## src/rtl/dual_issue_ctrl.sv

```systemverilog
// Two-lane ID-stage issue/hazard controller: pairs, splits or bubbles the decoded slots.
// Optional statistics counters are built when DUAL_ISSUE_STATS_EN is defined.
module dual_issue_ctrl #(
    parameter int REG_W = 5,
    parameter int CNT_W = 16
) (
    input  logic             clk,
    input  logic             rst_n,
    input  logic             id_valid_1,
    input  logic             id_valid_2,
    input  logic [REG_W-1:0] id_rs_1,
    input  logic [REG_W-1:0] id_rt_1,
    input  logic [REG_W-1:0] id_rs_2,
    input  logic [REG_W-1:0] id_rt_2,
    input  logic             id_uses_rt_1,
    input  logic             id_uses_rt_2,
    input  logic [REG_W-1:0] id_dest_1,
    input  logic [REG_W-1:0] id_dest_2,
    input  logic             id_wr_1,
    input  logic             id_wr_2,
    input  logic             id_mem_1,
    input  logic             id_mem_2,
    input  logic [REG_W-1:0] ex_dest_1,
    input  logic [REG_W-1:0] ex_dest_2,
    input  logic             ex_mem_rd_1,
    input  logic             ex_mem_rd_2,
    input  logic             flush,
    output logic             issue_1,
    output logic             issue_2,
    output logic             pc_hold,
    output logic             if_id_hold,
    output logic             split_pending
`ifdef DUAL_ISSUE_STATS_EN
    ,
    output logic [CNT_W-1:0] stall_cnt,
    output logic [CNT_W-1:0] split_cnt
`endif
);

    typedef enum logic {S_PAIR, S_SPLIT} state_t;

    state_t state_q, state_d;
    logic   hold;
    logic   lu_1, lu_2, dep;

    // Register 0 is hard-wired, so it never matches a producer.
    function automatic logic load_hit(input logic [REG_W-1:0] r,
                                      input logic [REG_W-1:0] d1, input logic m1,
                                      input logic [REG_W-1:0] d2, input logic m2);
        return (r != '0) && ((m1 && r == d1) || (m2 && r == d2));
    endfunction

    always_comb begin
        lu_1 = id_valid_1 &&
               (load_hit(id_rs_1, ex_dest_1, ex_mem_rd_1, ex_dest_2, ex_mem_rd_2) ||
                (id_uses_rt_1 && load_hit(id_rt_1, ex_dest_1, ex_mem_rd_1, ex_dest_2, ex_mem_rd_2)));
        lu_2 = id_valid_2 &&
               (load_hit(id_rs_2, ex_dest_1, ex_mem_rd_1, ex_dest_2, ex_mem_rd_2) ||
                (id_uses_rt_2 && load_hit(id_rt_2, ex_dest_1, ex_mem_rd_1, ex_dest_2, ex_mem_rd_2)));
        dep  = id_valid_1 && id_valid_2 &&
               ((id_wr_1 && id_dest_1 != '0 &&
                 (id_rs_2 == id_dest_1 || (id_uses_rt_2 && id_rt_2 == id_dest_1))) ||
                (id_mem_1 && id_mem_2) ||
                (id_wr_1 && id_wr_2 && id_dest_1 != '0 && id_dest_1 == id_dest_2));
    end

    always_comb begin
        issue_1 = 1'b0;
        issue_2 = 1'b0;
        hold    = 1'b0;
        state_d = state_q;
        if (!rst_n || flush) begin
            state_d = S_PAIR;
        end else begin
            case (state_q)
                S_PAIR: begin
                    if (lu_1 || lu_2) begin
                        hold = 1'b1;
                    end else if (dep) begin
                        issue_1 = 1'b1;
                        hold    = 1'b1;
                        state_d = S_SPLIT;
                    end else begin
                        issue_1 = id_valid_1;
                        issue_2 = id_valid_2;
                    end
                end
                S_SPLIT: begin
                    // Slot 1 left on the previous cycle; only slot 2 remains.
                    if (lu_2) begin
                        hold = 1'b1;
                    end else begin
                        issue_2 = id_valid_2;
                        state_d = S_PAIR;
                    end
                end
                default: state_d = S_PAIR;
            endcase
        end
    end

    assign pc_hold       = hold;
    assign if_id_hold    = hold;
    assign split_pending = rst_n && (state_q == S_SPLIT);

    always_ff @(posedge clk) begin
        if (!rst_n) state_q <= S_PAIR;
        else        state_q <= state_d;
    end

`ifdef DUAL_ISSUE_STATS_EN
    logic [CNT_W-1:0] stall_cnt_q, stall_cnt_d;
    logic [CNT_W-1:0] split_cnt_q, split_cnt_d;

    function automatic logic [CNT_W-1:0] sat_inc(input logic [CNT_W-1:0] v);
        return (&v) ? v : v + 1'b1;
    endfunction

    always_comb begin
        stall_cnt_d = stall_cnt_q;
        split_cnt_d = split_cnt_q;
        if (hold && !issue_1 && !issue_2)
            stall_cnt_d = sat_inc(stall_cnt_q);
        if (state_q == S_PAIR && state_d == S_SPLIT)
            split_cnt_d = sat_inc(split_cnt_q);
    end

    always_ff @(posedge clk) begin
        if (!rst_n) begin
            stall_cnt_q <= '0;
            split_cnt_q <= '0;
        end else begin
            stall_cnt_q <= stall_cnt_d;
            split_cnt_q <= split_cnt_d;
        end
    end

    assign stall_cnt = stall_cnt_q;
    assign split_cnt = split_cnt_q;
`else
    localparam int UNUSED_CNT_W = CNT_W;
`endif

endmodule

```

## config.mk

```make
export PLATFORM = ihp-sg13g2
export DESIGN_NAME = dual_issue_ctrl
export DESIGN_NICKNAME = d
export VERILOG_FILES = /design/src/rtl/dual_issue_ctrl.sv
export SDC_FILE = /design/constraint.sdc
export NUM_CORES = 1
export LEC_CHECK = 0
export BUFFER_PORTS_ARGS = -buffer_cell sg13g2_buf_2
export CAP_MARGIN = 20
export CORE_AREA = 20 20 83 86
export CTS_BUF_LIST = sg13g2_buf_4 sg13g2_buf_8
export DETAILED_ROUTE_END_ITERATION = 8
export DIE_AREA = 0 0 103 106
export PLACE_DENSITY = 0.75
export SLEW_MARGIN = 20
export SYNTH_ARGS = -nofsm -noshare
export SYNTH_HDL_FRONTEND = slang
export SYNTH_SLANG_ARGS = --single-unit
```

## constraint.sdc

```tcl
create_clock -name clk -period 1.6 [get_ports clk]
set_input_delay 0.32 -clock clk [delete_from_list [all_inputs] [get_ports clk]]
set_output_delay 0.32 -clock clk [all_outputs]
set_load 0.005 [all_outputs]
```

# After elaboration in Yosys (flattened, before gate mapping)
# Index checks and enable logic that the tools add are counted.
totals:
  register_bits: 1
  output_inout_bits: 5
  elab_cells: 74
op_classes:
  eq_ne: 11
  n_mux: 16
  n_bitwise: 2
  n_reduce_logical: 44
ops:
  columns: ["operator", "n"]
  rows:
  - ["5-bit equality test", 11]
  - ["1-bit logical AND", 26]
  - ["5-bit nonzero test", 5]
  - ["1-bit 2-to-1 mux", 13]
  - ["1-bit logical OR", 11]
  - ["1-bit one-hot mux with 2 select lines", 3]
  - ["1-bit NOT", 2]
  - ["2-bit OR reduction", 1]
  - ["1-bit zero test", 1]

# Logic depth before layout (Yosys ltp)
# Gate-level depths: netlist of the first run.
depth:
  depth_word: 11
  ltp_mapped: 7
  mapped_depth_nobuf: 6

# Least setup slack after synthesis of the first run
# OpenSTA, ideal clock, no wires.
synth_path:
  path_type: "input to output"
  start: "input id_rt_2[3]"
  end: "output pc_hold"
  arrival_time_ps: 1082
  path_slack_ps: 198
  cell_stages: 7
  n_path_buf: 1
  cell_sequence: "xor2_1 > nor4_2 > a22oi_1 > a221oi_1 > nor3_1 > a21oi_1 > buf_1"
synth_via:
  elab_chain_len: 11
  elab_cells_between_ends: 23
synth_rtl:
  columns: ["item", "line_no", "rtl"]
  rows:
  - ["start, declared", "14", "input logic [REG_W-1:0] id_rt_2,"]
  - ["5-bit equality test (on tied branches)", "62, 50", null]
  - ["1-bit logical AND (on tied branches)", "62, 50", null]
  - ["1-bit logical OR (on tied branches)", "62, 50", null]
  - ["1-bit logical AND (on tied branches)", "61, 50", null]
  - ["1-bit logical OR or 1-bit logical AND (tied branches)", "62, 59", null]
  - ["1-bit logical OR (on tied branches)", "63, 58", null]
  - ["1-bit logical AND (on tied branches)", "60, 57", null]
  - ["1-bit 2-to-1 mux or 1-bit logical OR (tied branches)", "79, 77", null]
  - ["1-bit 2-to-1 mux", "77", "if (lu_1 || lu_2) begin"]
  - ["1-bit one-hot mux with 2 select lines *", "75", "case (state_q)"]
  - ["1-bit 2-to-1 mux *", "72", "if (!rst_n || flush) begin"]
  - ["end, declared", "30", "output logic pc_hold,"]
# Every way passes the cells marked *; elsewhere a longest branch is shown, timed or not.

# Worst setup path after layout of the first run
layout_path:
  start: "input ex_dest_1[3]"
  end: "output issue_1"
layout_via:
  elab_chain_len: 11
  elab_cells_between_ends: 26
layout_rtl:
  columns: ["item", "line_no", "rtl"]
  rows:
  - ["start, declared", "23", "input logic [REG_W-1:0] ex_dest_1,"]
  - ["5-bit equality test", "50", "return (r != '0) && ((m1 && r == d1) || (m2 && r == d2));"]
  - ["1-bit logical AND", "50", null]
  - ["1-bit logical OR", "50", null]
  - ["1-bit logical AND", "50", null]
  - ["1-bit logical AND (on tied branches)", "56, 59", null]
  - ["1-bit logical OR (on tied branches)", "55, 58", null]
  - ["1-bit logical AND (on tied branches)", "54, 57", null]
  - ["1-bit logical OR *", "77", null]
  - ["1-bit 2-to-1 mux *", "77", null]
  - ["1-bit 2-to-1 mux *", "75", null]
  - ["1-bit 2-to-1 mux *", "72", null]
  - ["end, declared", "28", "output logic issue_1,"]
# Marks and branches as above.

==> results by stage, run 1 <==
Outcome:
- The run finished with clean final reports.

Timing:
- The count of endpoints failing setup in the final report is 0.
- For the finished layout, the period the worst path requires is 1.55 ns.
- In the finished design, the share of the clock period the worst path needs comes to 0.967.
- The actual slew at the worst max-slew pin is 0.191 ns.
- In this run the tightest slew margin relative to its limit is 0.924.
- In the final timing run, aggregate negative setup slack is 0 ns.
- The top achievable clock speed is 647 MHz.
- On the final layout, the worst clock skew is 0 ns.
- The max-fanout violation count is 0.
- The number of hold-slack violations in the final timing report is 0.
- The worst hold slack across all endpoints is 0.380 ns.
- The final count of pins violating max slew was 0.

Placed design:
- In this run the tool buffered the top-level ports with 57 buffer cells.
- The total half-perimeter wirelength after legalization and detailed placement is 4.29 mm.
- The placer congestion estimate is 0.608.
- Once placement completed, the tool counted placed cells totaling 183.

Yosys:
- The most instantiated flip-flop cell in the synthesis netlist is sg13g2_dfrbpq_1.
- The distinct cell type count after synthesis is 24.
- For this run, the number of Yosys warnings is 1.
- Counting flops and latches in the post-synthesis netlist gives 1.
- Yosys attributes the largest share of cell area to sg13g2_xor2_1, sg13g2_xnor2_1, sg13g2_nor4_1, sg13g2_and2_1, sg13g2_a22oi_1.
- Among all cell types in the netlist, the one instantiated most often is sg13g2_xor2_1.
- The post-synthesis cell area is 1540 um^2.
- Synthesis handed over a netlist of 124 instances.
- The share of synthesized area in the top cell type comes to 0.423.
- When the netlist entered floorplanning its net count stood at 177.
- The post-synthesis sequential area ratio is 0.0317.
- In the synthesized netlist, the cells that appear most often are sg13g2_xor2_1, sg13g2_nor4_1, sg13g2_and2_1, sg13g2_xnor2_1.
- The cell type with the largest total area after synthesis is sg13g2_xor2_1.
- Averaged over all synthesized cells, the footprint is 12.5 um^2.

Layout:
- The flip-flop count of the largest register after layout is 1.
- Of the cells placed in the final design, the portion with a size suffix greater than 1 is 0.376.
- At the end of the flow the core is filled with cells to 0.593.
- The synthesis-to-layout area growth is 45.0%.
- The register with the most flip-flops is state_q.
- The largest registers in the layout are state_q x1.
- The final-stage net count is 241.
- The number of diodes is 0.
- The final instance count without filler cells is 186.
- Counting the fill cells in the layout gives 222.

Detailed routing:
- The total wire length after detailed routing is 4.95 mm.
- In the final routing, the length of wire on Metal2 measures 2.73 mm.
- The detail-routed via count per cell is 5.62.
- The highest signal layer in the routed design is Metal4.
- The final routed DRC violation total is 0.
- After detailed routing, the Metal4 layer carries 59 um of wire.
- The number of iterations in the first detailed-routing pass is 4.
- The detailed-routed wire length on Metal3 is 2.16 mm.
- After detailed routing, the average wire length per cell comes to 26.6 um.
- The first routing iteration left 67 violations.
- The count of antenna-violating nets left after detailed routing is 0.
- The total via count in the routed design is 1,045.

GRT:
- The number of global-route vias before repair was 1,165.
- The aggregate global-route resource usage is 0.0610.
- Entering global routing, the biggest net connects 5 pins.
- After global routing the overflow that remains totals 0.
- The initial antenna violation count is 0.
- The first global-routing pass estimated 7.43 mm of wire.

Floorplanning:
- The core region area is 3770 um^2.
- The die covers 10,900 um^2.
- For this configuration, the core starts out at a cell density of 0.409.
- The inserted tap cell count is 0.
- The floorplan step set the die height to 106 um.
- Row generation in the floorplan step produced 16 rows.
- The total I/O pin count is 58.
- The horizontal extent of the die is 103 um.

Clock network:
- Clock-pin slew was measured on the worst setup and hold paths at 0 ns.
- The clock latency reported for the late side of the worst-skew pair is 0 ns.

Power and ir drop:
- Summed over all sequential cells, the power is 0.0346 mW.
- Of the total power, the share spent switching nets is 0.397.
- The total net switching power is 0.0936 mW.
- The power drawn by the combinational cells is 0.201 mW.
- The largest vdd supply drop is 1.17 mV.
- The static power due to leakage is 109 nW.
- The completed layout was analyzed and its total power is 0.236 mW.
- The internal power of the cells is 0.142 mW.
- The heaviest power group is combinational cells.
- The sequential share of power is 0.147.
- The share of total power in combinational logic is 0.853.
- The power per unit of standard cell area is 105 nW/um^2.

Critical path:
- STA puts the critical path data arrival time at 1.23 ns.
- The worst setup path is launched from an input pin.
- The startpoint identified for the worst register-to-register timing path is state_q.
- The critical path class is in -> out.
- The critical path launch point is ex_dest_1[3].
- The largest driver fanout on the critical path is 4.
- The required time of the critical path is 1.28 ns.
- The kind of end point of the critical path is a primary output.

Worst hold path:
- The worst hold path belongs to the class reg -> reg.
- The origin of the worst min-delay path is state_q.

Flow run:
- The number of max-capacitance violations reported is 0.
final cells by class:
class / instances / area (um^2) / share of cell area
inverter: 2 / 10.9 / 0.00486
multi-input combinational: 119 / 1540 / 0.687
sequential: 1 / 49.0 / 0.0219
tie: 1 / 7.26 / 0.00324
timing repair buffer: 63 / 633 / 0.283
repair_timing:
item	CTS	global route
gates resized for setup	2	17
hold buffers	0	0
endpoints found under the setup margin	2	5
pin swaps	2	17
setup buffers	4	1
final timing paths:
check / cells after the start / slack [ns] / to
max reg2reg: 7 / 0.62 / state_q
min reg2reg: 3 / 0.38 / state_q
max: 8 / 0.05 / issue_1
min: 3 / 0.38 / state_q
worst max-delay path, cell delays in order:
cell and delay [ns]:
sg13g2_buf_2 0.10, sg13g2_xor2_1 0.14, sg13g2_nor4_2 0.06, sg13g2_a22oi_1 0.14
sg13g2_nand3b_1 0.12, sg13g2_nand3_1 0.09, sg13g2_nor4_1 0.12, sg13g2_buf_2 0.12
cells by family after synthesis:
group | share of synthesized area
compound gates | 0.0857
xor+xnor | 0.517
flops | 0.0317
simple gates | 0.349
other cells | 0.00470
buf+inv | 0.0118
cells in the final DEF (no fill, tap or decap):
cell | synthesis | routed
sg13g2_buf_4 | 0 | 5
sg13g2_nor3_1 | 4 | 1
sg13g2_or4_1 | 3 | 3
sg13g2_a221oi_1 | 1 | 1
sg13g2_or3_1 | 1 | 1
sg13g2_buf_1 | 1 | 5
sg13g2_nand3b_1 | 2 | 2
sg13g2_inv_1 | 2 | 2
sg13g2_nor2_1 | 2 | 1
sg13g2_dfrbpq_1 | 1 | 1
sg13g2_and2_1 | 10 | 10
sg13g2_nor3_2 | 1 | 4
sg13g2_and4_1 | 1 | 1
sg13g2_buf_8 | 0 | 3
sg13g2_xor2_1 | 45 | 45
sg13g2_nor4_2 | 2 | 5
sg13g2_nor4_1 | 11 | 8
sg13g2_a22oi_1 | 5 | 5
sg13g2_nor2b_1 | 5 | 5
sg13g2_tiehi | 1 | 1
sg13g2_buf_2 | 0 | 50
sg13g2_xnor2_1 | 10 | 10
sg13g2_nand2_1 | 3 | 3
sg13g2_o21ai_1 | 5 | 5
sg13g2_nor2_2 | 0 | 1
sg13g2_nand3_1 | 4 | 4
sg13g2_a21oi_2 | 0 | 2
sg13g2_nand2b_1 | 2 | 2
through the flow:
stage,cell area [um^2],setup WS (ns)
6_report,2240,0.0532
2_1_floorplan,1540,0.198
3_3_place_gp,2080,0.0134
5_1_grt,2240,-0.0210
4_1_cts,2120,0.00963
3_5_place_dp,2080,0.00236
power by group through the flow:
| stage | registers (mW) | clock network [mW] | logic [mW] |
|---|---|---|---|
| 2_1_floorplan | 0.0346 | 0 | 0.0912 |
| 3_3_place_gp | 0.0346 | 0 | 0.178 |
| 3_5_place_dp | 0.0346 | 0 | 0.183 |
| 4_1_cts | 0.0346 | 0 | 0.185 |
| 5_1_grt | 0.0346 | 0 | 0.217 |
per-layer routing:
metal	global-route usage	vias up
Metal1	-	560
Metal2	0.159	471
Metal3	0.0941	14
Metal4	0.000460	0
Metal5	0	-
Note: power is estimated with default switching activity, not from simulation.
==> run 2, diff against run 1 <==
- CORE_AREA: 20 20 83 86 -> not set
- CORE_MARGIN: not set -> 20
- CORE_UTILIZATION: not set -> 40
- DIE_AREA: 0 0 103 106 -> not set
- PLACE_DENSITY: 0.75 -> 0.76
==> run 2 against run 1 <==
Compared with the run above: combinational power hardly changed; routed wire length decreased by 0.55%; clock skew is the same; worst setup slack worse by 0.0050 ns; cell count decreased by 0.54%; hold slack improved by 0.0013 ns; total power shrank 0.13%; largest power group unchanged; via count is 1.5% higher; critical endpoint unchanged; final area fell by 0.41%; sequential power is essentially flat; global-route usage decreased by 0.11 points.
==> results by stage, run 2 (same netlist as run 1, synthesis figures left out) <==
Power and ir drop:
- The worst-case IR drop observed on VDD is 0.971 mV.
- The completed layout was analyzed and its total power is 0.235 mW.
- Of the total power, the share spent switching nets is 0.389.
- Per report_power, the Combinational row totals 0.201 mW.
- The share of total power dissipated in sequential elements is 0.147.
- The power per unit of standard cell area is 106 nW/um^2.
- The power attributed to sequential cells is 0.0346 mW.
- Of the total power, combinational logic draws 0.853.
- The biggest slice of the total power is consumed by combinational cells.
- Summed over all nets, the switching power comes to 0.0916 mW.
- The static power due to leakage is 93.7 nW.
- Internal power comes to 0.144 mW.

Floorplanning:
- The die covers 10,400 um^2.
- The overall die height is 102 um.
- The horizontal extent of the die is 102 um.
- After floorplanning, the core was sized to cover 3510 um^2.
- The initial core utilization is 0.440.
- The total I/O pin count is 58.
- The floorplan has 15 rows.
- The inserted tap cell count is 0.

Layout:
- Of the cells placed in the final design, the portion with a size suffix greater than 1 is 0.357.
- The library cell used most frequently in the layout, excluding fill and tap cells, is sg13g2_buf_2.
- The library cells used most frequently in the layout, excluding fill and tap cells, are sg13g2_buf_2, sg13g2_xor2_1, sg13g2_nor4_1, sg13g2_xnor2_1, sg13g2_and2_1.
- In the final layout, the registers with the most flip-flops are state_q x1.
- The repair_antennas step left the layout with diodes totalling 0.
- The final non-filler cell area is 2230 um^2.
- The final layout contains 240 nets.
- The register with the most flip-flops is state_q.
- The flip-flop count of the largest register after layout is 1.
- From synthesis to final layout, the design area changed by 44.4%.

Critical path:
- The worst register-to-register path has a setup slack of 0.67 ns.
- In this run the worst path has a maximum fanout of 3.
- Among all stages on the critical path, the largest delay is contributed by sg13g2_or4_1.
- At the worst endpoint, the arrival time is 1.23 ns.
- The critical path class is in -> out.
- Walking the worst path, the cells encountered are buf_2 -> or4_1 -> o21ai_1 -> inv_1 -> nand3b_1 -> nand3_1 -> nor4_1 -> buf_2.
- The critical path launch point type is an input pin.
- Counting stages on the worst path, the most repeated cell is sg13g2_buf_2.
- The required time of the critical path is 1.28 ns.
- The number of cell instances on the worst register-to-register path is 6.
- STA classifies the critical path endpoint as a primary output.
- The delay of the slowest critical-path stage is 0.20 ns.

Clock network:
- In this run, post-CTS hold repair placed 0 buffers.
- After clock tree synthesis, the clock-pin slew on the worst setup and hold paths is 0 ns.
- The clock reaches the later pin of the worst-skew pair after 0 ns.

Timing:
- On the final layout, the worst clock skew is 0 ns.
- The total negative setup slack is 0 ns.
- The actual slew at the worst max-slew pin is 0.199 ns.
- Final hold analysis gives a worst-case slack of 0.382 ns.
- The clock period could shrink to 1.55 ns.
- The share of the clock period used by the worst path is 0.970.
- Static timing analysis puts the maximum clock frequency at 644 MHz.
- The final count of pins violating max slew is 0.
- Setup violations remaining at the end of the flow were counted as 0.
- The headroom to the max-slew limit is 0.921.
- In the post-route analysis, the smallest setup slack over all paths is 0.0483 ns.
- The max-fanout violation count came to 0.
- Setup repair after global routing could not meet its margin everywhere.
- The number of hold-slack violations in the final timing report is 0.

Worst hold path:
- The type of the worst min-delay path is reg -> reg.
- The depth of the worst hold-timing path is 3.

GRT:
- The initial antenna violation count came to 0.
- The remaining global-route overflow is 0.
- For this run, the total global-route usage over all layers was measured as 0.0599.
- Entering global routing, the biggest net connects 5 pins.
- The number of global-route vias before repair is 1,065.
- The global-route wire length before repair is 7.08 mm.

Detailed routing:
- Once detail routing completed, the nets flagged for antenna violations numbered 0.
- The wire length per cell is 26.6 um.
- The detailed router put a total of 2.69 mm of wire on Metal2.
- After detailed routing, the total wire length is 4.92 mm.
- The final routed DRC violation total is 0.
- In this run, the number of DRC markers left after iteration 0 of detailed routing was 75.
- The detail-routed via count per cell is 5.74.
- The total via count in the routed design is 1,061.
- The first TritonRoute pass finished after 4 iterations.
- The routed design uses 2.15 mm of Metal3 wire.
- Detailed routing placed a total of 83 um of wire on Metal4.

Placed design:
- Once placement finished, the instance area stood at 2070 um^2.
- The placer congestion estimate is 0.599.
- At the placement stage, the worst setup path has a slack of -0.00395 ns.
- Detailed placement finished with a half-perimeter wire length of 4.22 mm.
- The count of buffers from port buffering is 57.

Flow run:
- Across the run, the number of max-cap violations was 0.

Outcome:
- The run finished with clean final reports.
-- run 2: cell types whose count changed in the layout (fill, tap and decap cells not counted), sizes merged --
| cell | change |
|---|---|
| buf | -1 |
-- run 2: cell type report --
type	instances	area, um^2
fillers	201	1280
tie cells	1	7.26
inverters	2	10.9
flip-flops and latches	1	49.0
multi-input cells	119	1510
repair buffers	62	650
-- run 2: stage by stage --
step	instances	util
floorplan	124	-
global placement	182	0.589
detailed placement	182	0.589
CTS	183	0.593
global route	185	0.635
finish	185	0.635
-- run 2: what timing repair did --
action                                  4_1_cts  5_1_grt
gates cloned                                  0        0
setup buffers                                 1        2
resized for setup                             1       17
pin swaps                                     2       13
endpoints found under the setup margin        2        4
-- run 2: power groups by stage --
stage                     Clock, mW  Sequential (mW)  Combinational (mW)
after floorplan                   0           0.0346              0.0912
after global placement            0           0.0346               0.177
after detailed placement          0           0.0346               0.182
after CTS                         0           0.0346               0.183
after global routing              0           0.0346               0.215
-- run 2: layer usage --
layer   GRT usage  vias up  share of wire
Metal5          0        -              0
Metal2      0.155      476           0.55
Metal1          -      557              -
Metal3     0.0930       28           0.44
Metal4          0        0          0.017
-- run 2: final timing paths --
kind	to	start
max	issue_1	id_rt_1[2]
max reg2reg	state_q	state_q
min reg2reg	state_q	state_q
min	state_q	state_q
-- run 2: critical path, delay by kind of cell --
kind | cells | cell delay (ns)
AND/OR/NAND/NOR | 4 | 0.48
AO/OA/AOI/OAI | 1 | 0.17
buffers and inverters | 3 | 0.25
